**config.mk**
```make
export PLATFORM = asap7
export DESIGN_NAME = uart_rx_os
export DESIGN_NICKNAME = d
export VERILOG_FILES = /design/src/rtl/uart_rx_os_pkg.sv /design/src/rtl/uart_rx_os_baud_gen.sv /design/src/rtl/uart_rx_os.sv
export SDC_FILE = /design/constraint.sdc
export NUM_CORES = 1
export LEC_CHECK = 0
export ABC_AREA = 1
export BUFFER_PORTS_ARGS = -buffer_cell BUFx2_ASAP7_75t_R
export CAP_MARGIN = 10
export CORE_MARGIN = 1.2
export CORE_UTILIZATION = 35
export CORNER = TC
export DETAILED_ROUTE_END_ITERATION = 10
export PLACE_DENSITY = 0.65
export SLEW_MARGIN = 20
export SYNTH_ARGS = -nofsm -noshare
export SYNTH_HDL_FRONTEND = slang
export SYNTH_SLANG_ARGS = --single-unit
```
**constraint.sdc**
```tcl
# times in ps, capacitances in fF
create_clock -name clk_i -period 700 [get_ports clk_i]
set_clock_uncertainty 15 [all_clocks]
set_input_delay 105 -clock clk_i [delete_from_list [all_inputs] [get_ports clk_i]]
set_output_delay 105 -clock clk_i [all_outputs]
set_load 2 [all_outputs]
```
**src/rtl/uart_rx_os_pkg.sv**
```systemverilog
// Shared definitions for the oversampling UART: parity codes, FSM states,
// and width/divisor helpers. Kept separate so the transmitter can reuse them.
package uart_rx_os_pkg;

   localparam int PARITY_NONE = 0;
   localparam int PARITY_ODD  = 1;
   localparam int PARITY_EVEN = 2;

   typedef enum logic [2:0] {
      ST_IDLE       = 3'd0,
      ST_START      = 3'd1,
      ST_DATA       = 3'd2,
      ST_PARITY     = 3'd3,
      ST_STOP       = 3'd4,
      ST_BREAK_WAIT = 3'd5
   } rx_state_t;

   // Bits needed to hold 0..value-1; never less than 1.
   function automatic int clogb2(input int value);
      int v;
      int w;
      v = value - 1;
      w = 0;
      while (v > 0) begin
         w = w + 1;
         v = v >> 1;
      end
      return (w < 1) ? 1 : w;
   endfunction

   // Clock cycles per sample tick, truncated, at least 1.
   function automatic int calc_div(input int clk_freq, input int baud, input int os);
      int d;
      d = clk_freq / (baud * os);
      return (d < 1) ? 1 : d;
   endfunction

endpackage

```
**src/rtl/uart_rx_os_baud_gen.sv**
```systemverilog
// Sample-tick generator: one tick every DIV enabled clocks, restartable so the
// sample phase can be aligned to the start edge.
module uart_rx_os_baud_gen
   import uart_rx_os_pkg::*;
#(
   parameter int DIV = 1
) (
   input  logic clk_i,
   input  logic rst_i,
   input  logic clear_i,
   input  logic en_i,
   output logic tick_o
);

   localparam int            CW       = clogb2(DIV);
   localparam logic [CW-1:0] CNT_LAST = CW'(DIV - 1);

   logic [CW-1:0] cnt_q;

   assign tick_o = en_i && (cnt_q == CNT_LAST);

   // Divider counter: wraps to 0 on its terminal count, frozen while disabled.
   always_ff @(posedge clk_i) begin
      if (rst_i || clear_i) begin
         cnt_q <= '0;
      end else if (en_i) begin
         cnt_q <= (cnt_q == CNT_LAST) ? '0 : cnt_q + 1'b1;
      end
   end

endmodule

```
**src/rtl/uart_rx_os.sv**
```systemverilog
// Oversampling UART receiver with majority-vote bit recovery, optional parity,
// 1/2 stop bits, break detection and a valid/ready output buffer.
//
// state       | meaning
// ST_IDLE     | waiting for a falling edge on the synchronised line
// ST_START    | verifying the start bit; a voted 1 is a false start
// ST_DATA     | shifting DATA_W bits in, LSB first
// ST_PARITY   | checking the parity bit
// ST_STOP     | checking stop bits; leaves at the last stop's decision point
// ST_BREAK_WAIT | after a break, waiting for one full bit time of idle line
module uart_rx_os
   import uart_rx_os_pkg::*;
#(
   parameter int CLK_FREQ   = 50000000,
   parameter int BAUDRATE   = 9600,
   parameter int DATA_W     = 8,
   parameter int PARITY     = 0,
   parameter int STOP_BITS  = 1,
   parameter int OVERSAMPLE = 16
) (
   input  logic              clk_i,
   input  logic              rst_i,
   input  logic              rxd_i,
   output logic [DATA_W-1:0] rx_data_o,
   output logic              rx_valid_o,
   input  logic              rx_ready_i,
   output logic              parity_err_o,
   output logic              frame_err_o,
   output logic              break_det_o,
   output logic              overrun_o
);

   localparam int            DIV       = calc_div(CLK_FREQ, BAUDRATE, OVERSAMPLE);
   localparam int            SW        = clogb2(OVERSAMPLE);
   localparam int            BW        = clogb2(DATA_W);
   localparam logic [SW-1:0] SAMP_LO   = SW'(OVERSAMPLE / 2 - 1);
   localparam logic [SW-1:0] SAMP_MID  = SW'(OVERSAMPLE / 2);
   localparam logic [SW-1:0] SAMP_HI   = SW'(OVERSAMPLE / 2 + 1);
   localparam logic [SW-1:0] SAMP_LAST = SW'(OVERSAMPLE - 1);
   localparam logic [BW-1:0] BIT_LAST  = BW'(DATA_W - 1);
   localparam logic          STOP2     = (STOP_BITS == 2);
   localparam logic          HAS_PAR   = (PARITY != PARITY_NONE);
   localparam logic          PAR_ODD   = (PARITY == PARITY_ODD);

   logic              rxd_s1_q, rxd_s2_q, rxd_prev_q;
   rx_state_t         state_q;
   logic [SW-1:0]     samp_q;
   logic [BW-1:0]     bit_idx_q;
   logic              stop_idx_q;
   logic [DATA_W-1:0] shift_q;
   logic              pe_q, fe_q, zero_q;
   logic              s_lo_q, s_mid_q;
   logic              commit_q;
   logic [DATA_W-1:0] cm_data_q;
   logic              cm_pe_q, cm_fe_q, cm_bd_q;
   logic [DATA_W-1:0] data_q;
   logic              valid_q, par_err_q, frm_err_q, brk_q, overrun_q;

   logic tick, decide, vote, start_det, cnt_clear;

   assign start_det = (state_q == ST_IDLE) && rxd_prev_q && !rxd_s2_q;
   // Idle-time measurement after a break restarts whenever the line is low.
   assign cnt_clear = start_det || ((state_q == ST_BREAK_WAIT) && !rxd_s2_q);
   assign decide    = tick && (samp_q == SAMP_HI);
   assign vote      = (s_lo_q & s_mid_q) | (s_lo_q & rxd_s2_q) | (s_mid_q & rxd_s2_q);

   uart_rx_os_baud_gen #(.DIV(DIV)) u_baud (
      .clk_i   (clk_i),
      .rst_i   (rst_i),
      .clear_i (cnt_clear),
      .en_i    (state_q != ST_IDLE),
      .tick_o  (tick)
   );

   // Two-stage synchroniser plus one history stage for edge detection.
   always_ff @(posedge clk_i) begin
      if (rst_i) begin
         rxd_s1_q   <= 1'b1;
         rxd_s2_q   <= 1'b1;
         rxd_prev_q <= 1'b1;
      end else begin
         rxd_s1_q   <= rxd_i;
         rxd_s2_q   <= rxd_s1_q;
         rxd_prev_q <= rxd_s2_q;
      end
   end

   // Sample counter: position of the current tick within a bit period.
   always_ff @(posedge clk_i) begin
      if (rst_i || cnt_clear) begin
         samp_q <= '0;
      end else if (tick) begin
         samp_q <= (samp_q == SAMP_LAST) ? '0 : samp_q + 1'b1;
      end
   end

   // Receive FSM with voter capture, shifter and per-frame status staging.
   always_ff @(posedge clk_i) begin
      if (rst_i) begin
         state_q    <= ST_IDLE;
         bit_idx_q  <= '0;
         stop_idx_q <= 1'b0;
         shift_q    <= '0;
         pe_q       <= 1'b0;
         fe_q       <= 1'b0;
         zero_q     <= 1'b1;
         s_lo_q     <= 1'b1;
         s_mid_q    <= 1'b1;
         commit_q   <= 1'b0;
         cm_data_q  <= '0;
         cm_pe_q    <= 1'b0;
         cm_fe_q    <= 1'b0;
         cm_bd_q    <= 1'b0;
      end else begin
         commit_q <= 1'b0;
         if (tick && (samp_q == SAMP_LO))  s_lo_q  <= rxd_s2_q;
         if (tick && (samp_q == SAMP_MID)) s_mid_q <= rxd_s2_q;
         unique case (state_q)
            ST_IDLE: begin
               if (start_det) begin
                  state_q    <= ST_START;
                  bit_idx_q  <= '0;
                  stop_idx_q <= 1'b0;
                  pe_q       <= 1'b0;
                  fe_q       <= 1'b0;
                  zero_q     <= 1'b1;
               end
            end
            ST_START: begin
               if (decide) state_q <= vote ? ST_IDLE : ST_DATA;
            end
            ST_DATA: begin
               if (decide) begin
                  shift_q <= {vote, shift_q[DATA_W-1:1]};
                  if (vote) zero_q <= 1'b0;
                  if (bit_idx_q == BIT_LAST) begin
                     bit_idx_q <= '0;
                     state_q   <= HAS_PAR ? ST_PARITY : ST_STOP;
                  end else begin
                     bit_idx_q <= bit_idx_q + 1'b1;
                  end
               end
            end
            ST_PARITY: begin
               if (decide) begin
                  if (vote) zero_q <= 1'b0;
                  pe_q    <= (^{shift_q, vote}) ^ PAR_ODD;
                  state_q <= ST_STOP;
               end
            end
            ST_STOP: begin
               if (decide) begin
                  if (!stop_idx_q && !vote && zero_q) begin
                     // Break: whole frame low; report once, then wait for idle.
                     cm_data_q <= '0;
                     cm_pe_q   <= 1'b0;
                     cm_fe_q   <= 1'b1;
                     cm_bd_q   <= 1'b1;
                     commit_q  <= 1'b1;
                     state_q   <= ST_BREAK_WAIT;
                  end else if (STOP2 && !stop_idx_q) begin
                     stop_idx_q <= 1'b1;
                     if (!vote) fe_q <= 1'b1;
                  end else begin
                     cm_data_q <= shift_q;
                     cm_pe_q   <= pe_q;
                     cm_fe_q   <= fe_q | !vote;
                     cm_bd_q   <= 1'b0;
                     commit_q  <= 1'b1;
                     state_q   <= ST_IDLE;
                  end
               end
            end
            ST_BREAK_WAIT: begin
               if (tick && (samp_q == SAMP_LAST) && rxd_s2_q) state_q <= ST_IDLE;
            end
            default: state_q <= ST_IDLE;
         endcase
      end
   end

   // Single-entry output buffer; a frame arriving while it is held is dropped.
   always_ff @(posedge clk_i) begin
      if (rst_i) begin
         data_q    <= '0;
         valid_q   <= 1'b0;
         par_err_q <= 1'b0;
         frm_err_q <= 1'b0;
         brk_q     <= 1'b0;
         overrun_q <= 1'b0;
      end else begin
         overrun_q <= 1'b0;
         if (commit_q) begin
            if (!valid_q || rx_ready_i) begin
               data_q    <= cm_data_q;
               par_err_q <= cm_pe_q;
               frm_err_q <= cm_fe_q;
               brk_q     <= cm_bd_q;
               valid_q   <= 1'b1;
            end else begin
               overrun_q <= 1'b1;
            end
         end else if (valid_q && rx_ready_i) begin
            valid_q   <= 1'b0;
            par_err_q <= 1'b0;
            frm_err_q <= 1'b0;
            brk_q     <= 1'b0;
         end
      end
   end

   assign rx_data_o    = data_q;
   assign rx_valid_o   = valid_q;
   assign parity_err_o = par_err_q;
   assign frame_err_o  = frm_err_q;
   assign break_det_o  = brk_q;
   assign overrun_o    = overrun_q;

endmodule
```
==> metrics.yaml, run 1 <==
status: "complete, no violations"
worstMarginPinSlew_ps: 137
synth.most_common_cell: "DFFHQNx1"
die_area_um2: 187
power.density_nw_per_um2: 4290
r2r_cells: 9
hold_violations: 0
die_width_um: 13.7
drive_above_1_share: 0.221
synth-xor-area-share: 0.0323
track_usage: 0.0448
synth-adder-area-share: 0.00294
grt_max_degree: 28
synthSimpleGateAreaFrac: 0.281
fin_nets: 365
critPathKind: "reg2reg"
arrival_ps: 384
ant_nets: 0
ctsHoldBuffers: 0
drt_iter0_markers: 27
p_comb_frac: 0.084
critical_path_required_ps: 741
totalWireLength_um: 648
slew_headroom: 0.572
synth_top_cell_by_area: "DFFHQNx1"
min_to: "rxd_s2_q$_SDFF_PP1_"
p_seq_frac: 0.486
synth_nets: 350
postCtsSetupRepairBufs: 0
io_pins: 17
path_clk_slew_ps: 23
clock-sinks: 59
yosysUniqueCellTypes: 32
post_drt_via_cell_ratio: 5.97
ys_ff_latch: 59
core-area_um2: 124
die_h_um: 13.7
r2r_slack_ps: 357
dr.pass1.iters: 3
synth.avg_cell_area_um2: 0.129
start_kind: "flop"
syn_inst: 346
setup_tns_ps: 0
yosys_warnings: 1
route.detailed.drc: 0
min_period_over_period: 0.490
netlist_top_cells_area: "DFFHQNx1 (39%), NAND2x1 (7.3%), AOI21x1 (6.8%), OAI21x1 (5.7%), INVx1 (5.1%)"
portBuffers: 16
vias: 2675
synth_comb_area_leader: "simple AND/OR/NAND/NOR gates"
utilization: 0.396
setup_violations: 0
p_sw_w: 0.0000569
root_buffer: "BUFx4"
clk_path_buf_depth: 2
antenna_cells: 0
drv_cap: 0
grt_pass1_vias: 2582
hpwl_um: 489
p_clk_frac: 0.430
place_congestion: 0.551
synthFlopType: "DFFHQNx1"
start_util: 0.359
cp-end-kind: "flop"
ys_seq_area_frac: 0.385
synth_commonest_cells: "DFFHQNx1 (59), INVx1 (52), NAND2x1 (37), AOI21x1 (26), NOR2x1 (24)"
hold_path_class: "reg2reg"
p_sw_frac: 0.270
leakage_nw: 43.8
setup_ws_ps: 357
wl_per_cell_um: 1.45
cts_tree: "done"
hold_depth: 1
hold_start: "rxd_s1_q$_SDFF_PP1_"
ir_drop_uv: 2890
synth_compound_area_frac: 0.216
num_rows: 41
grt_overflow_total: 0
clk_latency_ps: 62
synth_top_area_frac: 0.385
fmax_ghz: 2.92
rr_startpoint: "state_q[2]$_SDFFE_PP0P_"
grt_pass1_wl_um: 1130
cts_buffers: 9
cp_max_fo: 14
dp_slack_ps: 303
rsz0062_at_grt: "no"
period_needed_ps: 343
htreeDepth: 3
synthArstFlopShare: 0
netlist_area_um2: 44.6
areaGrowthSynthToFinish_pct: 10.2
finalMaxSlewViolations: 0
p_int_w: 0.000154
cts_resized: 0
r2r-end: "bit_idx_q[1]$_SDFFE_PP0P_"
==> stage by stage <==
step                area, um2  instances  power, W  hold slack [ps]
floorplan                44.6        346  0.000124             30.7
global placement         47.1        432  0.000125             31.0
detailed placement       47.1        432  0.000125             31.0
CTS                      49.2        448  0.000212             28.2
global route             49.2        448  0.000216             29.6
finish                   49.2        448  0.000211             27.9
==> power groups by stage <==
stage | Sequential (W) | Clock (W) | Combinational [W]
after floorplan | 0.000106 | 0 | 0.0000176
after global placement | 0.000107 | 0 | 0.0000177
after detailed placement | 0.000107 | 0 | 0.0000178
after CTS | 0.000103 | 0.0000916 | 0.0000179
after global routing | 0.000103 | 0.0000948 | 0.0000186
final | 0.000103 | 0.0000907 | 0.0000177
==> state kept, by name, summed over array words and instances, names as in the netlist, 3 cells and up <==
| name | count |
|---|---|
| bit_idx_q | 3 |
| cm_data_q | 8 |
| rx_data_o | 8 |
| samp_q | 4 |
| shift_q | 8 |
| state_q | 3 |
| u_baud.cnt_q | 9 |
==> worst max-delay path by stage <==
stage	slack (ps)	startpoint	endpoint
after global placement	305	rst_i	samp_q[1]$_SDFFE_PP0P_
after CTS	357	state_q[2]$_SDFFE_PP0P_	bit_idx_q[1]$_SDFFE_PP0P_
after global routing	338	state_q[2]$_SDFFE_PP0P_	bit_idx_q[1]$_SDFFE_PP0P_
after detailed placement	303	rst_i	samp_q[1]$_SDFFE_PP0P_
after floorplan	402	state_q[1]$_SDFFE_PP0P_	shift_q[2]$_SDFFE_PP0P_
final	357	state_q[2]$_SDFFE_PP0P_	bit_idx_q[1]$_SDFFE_PP0P_
==> kinds of logic after synthesis <==
logic type	after synthesis
and+or+nand+nor	122
AOI/OAI and AO/OA	87
DFF	59
buffers and inverters	68
xor gates and xnor gates	9
adders and majority gates	1
==> worst max-delay path: stages (launching register included) <==
cell and delay [ps]:
DFFHQNx1 83, NAND3x2 29, INVx5 21, NOR2x2 17
NAND2x2 32, NOR2x2 32, NAND2x2 43, NAND2x1 30
NAND2x1 19, AOI21x1 11
==> cells in the final DEF, fill, tap and decap left out, types with 2 or more instances in the layout <==
master / n
DFFHQNx1: 59
INVx1: 52
NAND2x1: 37
AOI21x1: 26
NOR2x1: 24
OAI21x1: 22
AO21x1: 19
BUFx2: 16
NAND3x1: 11
AND3x1: 11
OR3x1: 10
XOR2x2: 9
AND2x2: 9
BUFx4: 9
OA211x2: 8
OA21x2: 7
AND4x1: 4
INVx5: 4
NAND2x2: 4
NOR3x1: 3
OR2x2: 3
AO22x1: 3
NOR2x2: 2
INVx3: 2
AOI211x1: 2
OR4x1: 2
==> cell type report <==
type                       instances  area, um2
clock buffer                      11       1.56
clock inverter                     5      0.496
fill                             601       75.2
inverter                          55       2.51
multi-input combinational        219       23.8
sequential                        59       17.2
tap                               82       2.39
timing repair buffer              17       1.25
==> per-layer routing <==
metal | global-route usage | routed length (um) | share of wire
M5 | 0.0192 | 17 | 0.026
M2 | 0.102 | 283 | 0.44
M7 | 0 | 0 | 0
M3 | 0.0869 | 315 | 0.49
M4 | 0.0112 | 32 | 0.049
M6 | 0 | 0 | 0
No activity file was read; power rests on OpenSTA's default activity.
==> run 2, diff against run 1 <==
==> constraint.sdc (replaced) <==
# times in ps, capacitances in fF
create_clock -name clk_i -period 350 [get_ports clk_i]
set_clock_uncertainty 15 [all_clocks]
set_input_delay 52.5 -clock clk_i [delete_from_list [all_inputs] [get_ports clk_i]]
set_output_delay 52.5 -clock clk_i [all_outputs]
set_load 2 [all_outputs]
==> metrics.yaml, run 2 (same netlist as run 1, synthesis figures left out) <==
vias: 2732
die_width_um: 13.7
antenna_cells: 0
min_period_over_period: 0.928
min_to: "overrun_o$_SDFF_PP0_"
hold_depth: 3
final_common_cell: "DFFHQNx1"
rr_startpoint: "state_q[2]$_SDFFE_PP0P_"
totalWireLength_um: 635
clock-sinks: 59
post_drt_via_cell_ratio: 6.00
cts_buffers: 9
slew_headroom: 0.575
ir_drop_uv: 5380
htreeDepth: 3
p_int_w: 0.000282
cp-end-kind: "flop"
path_clk_slew_ps: 23
critical_path_required_ps: 391
power.density_nw_per_um2: 7940
drive_above_1_share: 0.236
hpwl_um: 491
grt_max_degree: 27
start_kind: "flop"
hold_path_class: "in2reg"
grt_pass1_wl_um: 1090
wl_per_cell_um: 1.40
stdcell_area_um2: 49.6
fin_nets: 372
worstMarginPinSlew_ps: 136
cts_resized: 0
drt_iter0_markers: 46
die_h_um: 13.7
start_util: 0.359
num_rows: 41
io_pins: 17
clk_latency_ps: 62
arrival_ps: 366
largest_register: "u_baud.cnt_q"
track_usage: 0.0436
areaGrowthSynthToFinish_pct: 11.1
r2r_cells: 10
root_buffer: "BUFx4"
period_needed_ps: 325
r2r_slack_ps: 25
die_area_um2: 187
p_clk_frac: 0.386
fillers: 611
hold_start: "rx_ready_i"
cp_max_fo: 8
hold_violations: 0
p_sw_frac: 0.284
grt_pass1_vias: 2548
grt_overflow_total: 0
setup_tns_ps: 0
p_sw_w: 0.000112
largest_reg_flops: 9
drv_cap: 0
portBuffers: 16
place_congestion: 0.542
r2r-end: "cm_pe_q$_SDFFE_PP0P_"
dr.pass1.iters: 3
postCtsSetupRepairBufs: 0
rsz0062_at_grt: "no"
cts_tree: "done"
route.detailed.drc: 0
placed_area_um2: 47.6
setup_violations: 0
leakage_nw: 44.2
finalMaxSlewViolations: 0
ant_nets: 0
p_comb_frac: 0.092
status: "complete, no violations"
utilization: 0.399
core-area_um2: 124
p_seq_frac: 0.521
clk_path_buf_depth: 2
critPathKind: "reg2reg"
fmax_ghz: 3.08
most-common-layout-cells: "DFFHQNx1 (59), INVx1 (52), NAND2x1 (37)"
## run 2: power by group through the flow
| stage | Sequential [W] | Clock [W] | Combinational (W) |
|---|---|---|---|
| after floorplan | 0.000212 | 0 | 0.0000352 |
| after global placement | 0.000214 | 0 | 0.0000361 |
| after detailed placement | 0.000214 | 0 | 0.0000364 |
| after CTS | 0.000205 | 0.000154 | 0.0000366 |
| after global routing | 0.000206 | 0.000161 | 0.0000381 |
| final | 0.000205 | 0.000152 | 0.0000364 |
## run 2: worst max path at each step
stage | end | cells after the start | slack (ps) | from
2_1_floorplan | shift_q[2]$_SDFFE_PP0P_ | 9 | 52 | state_q[1]$_SDFFE_PP0P_
3_3_place_gp | cm_data_q[7]$_SDFFE_PP0P_ | 10 | 35 | state_q[2]$_SDFFE_PP0P_
3_5_place_dp | cm_data_q[7]$_SDFFE_PP0P_ | 10 | 29 | state_q[2]$_SDFFE_PP0P_
4_1_cts | cm_data_q[7]$_SDFFE_PP0P_ | 10 | 25 | state_q[2]$_SDFFE_PP0P_
5_1_grt | cm_data_q[7]$_SDFFE_PP0P_ | 10 | 12 | state_q[2]$_SDFFE_PP0P_
6_report | cm_pe_q$_SDFFE_PP0P_ | 10 | 25 | state_q[2]$_SDFFE_PP0P_
## run 2: timing repair
action,in CTS,in global routing
hold buffers,1,0
setup endpoints to repair,0,0
hold endpoints to repair,1,0
## run 2: cell type report
cell class	count	area, um2	area share
timing repair buffer	24	1.85	0.0373
tap	82	2.39	0.0482
multi-input combinational	219	23.8	0.479
inverter	55	2.51	0.0505
sequential	59	17.2	0.347
clock buffer	10	1.12	0.0226
clock inverter	6	0.773	0.0156
## run 2: stage by stage
step / hold WS, ps / total power, W / instances / setup WS, ps
after CTS: 2.86 / 0.000397 / 455 / 25.2
after floorplan: 30.7 / 0.000248 / 346 / 51.6
after detailed placement: 31.2 / 0.000250 / 438 / 29.0
after global routing: 2.06 / 0.000405 / 455 / 11.7
after global placement: 31.0 / 0.000250 / 438 / 34.7
final: 4.84 / 0.000394 / 455 / 25.3
## run 2: routing by layer
metal	track usage	vias up	routed length [um]
M1	-	1166	-
M2	0.101	1468	291
M3	0.0811	79	294
M4	0.0137	19	33
M5	0.0180	0	16
M6	0	0	0
M7	0	-	0
## run 2: critical path, cell delays in order, from the launching register on
cell and delay, ps:
DFFHQNx1 83, NAND3x2 28, INVx5 20, NOR2x2 17
NAND2x2 31, NOR2x2 21, BUFx3 27, NAND2x2 20
NOR2x1 26, NAND2x1 17, AOI21x1 10
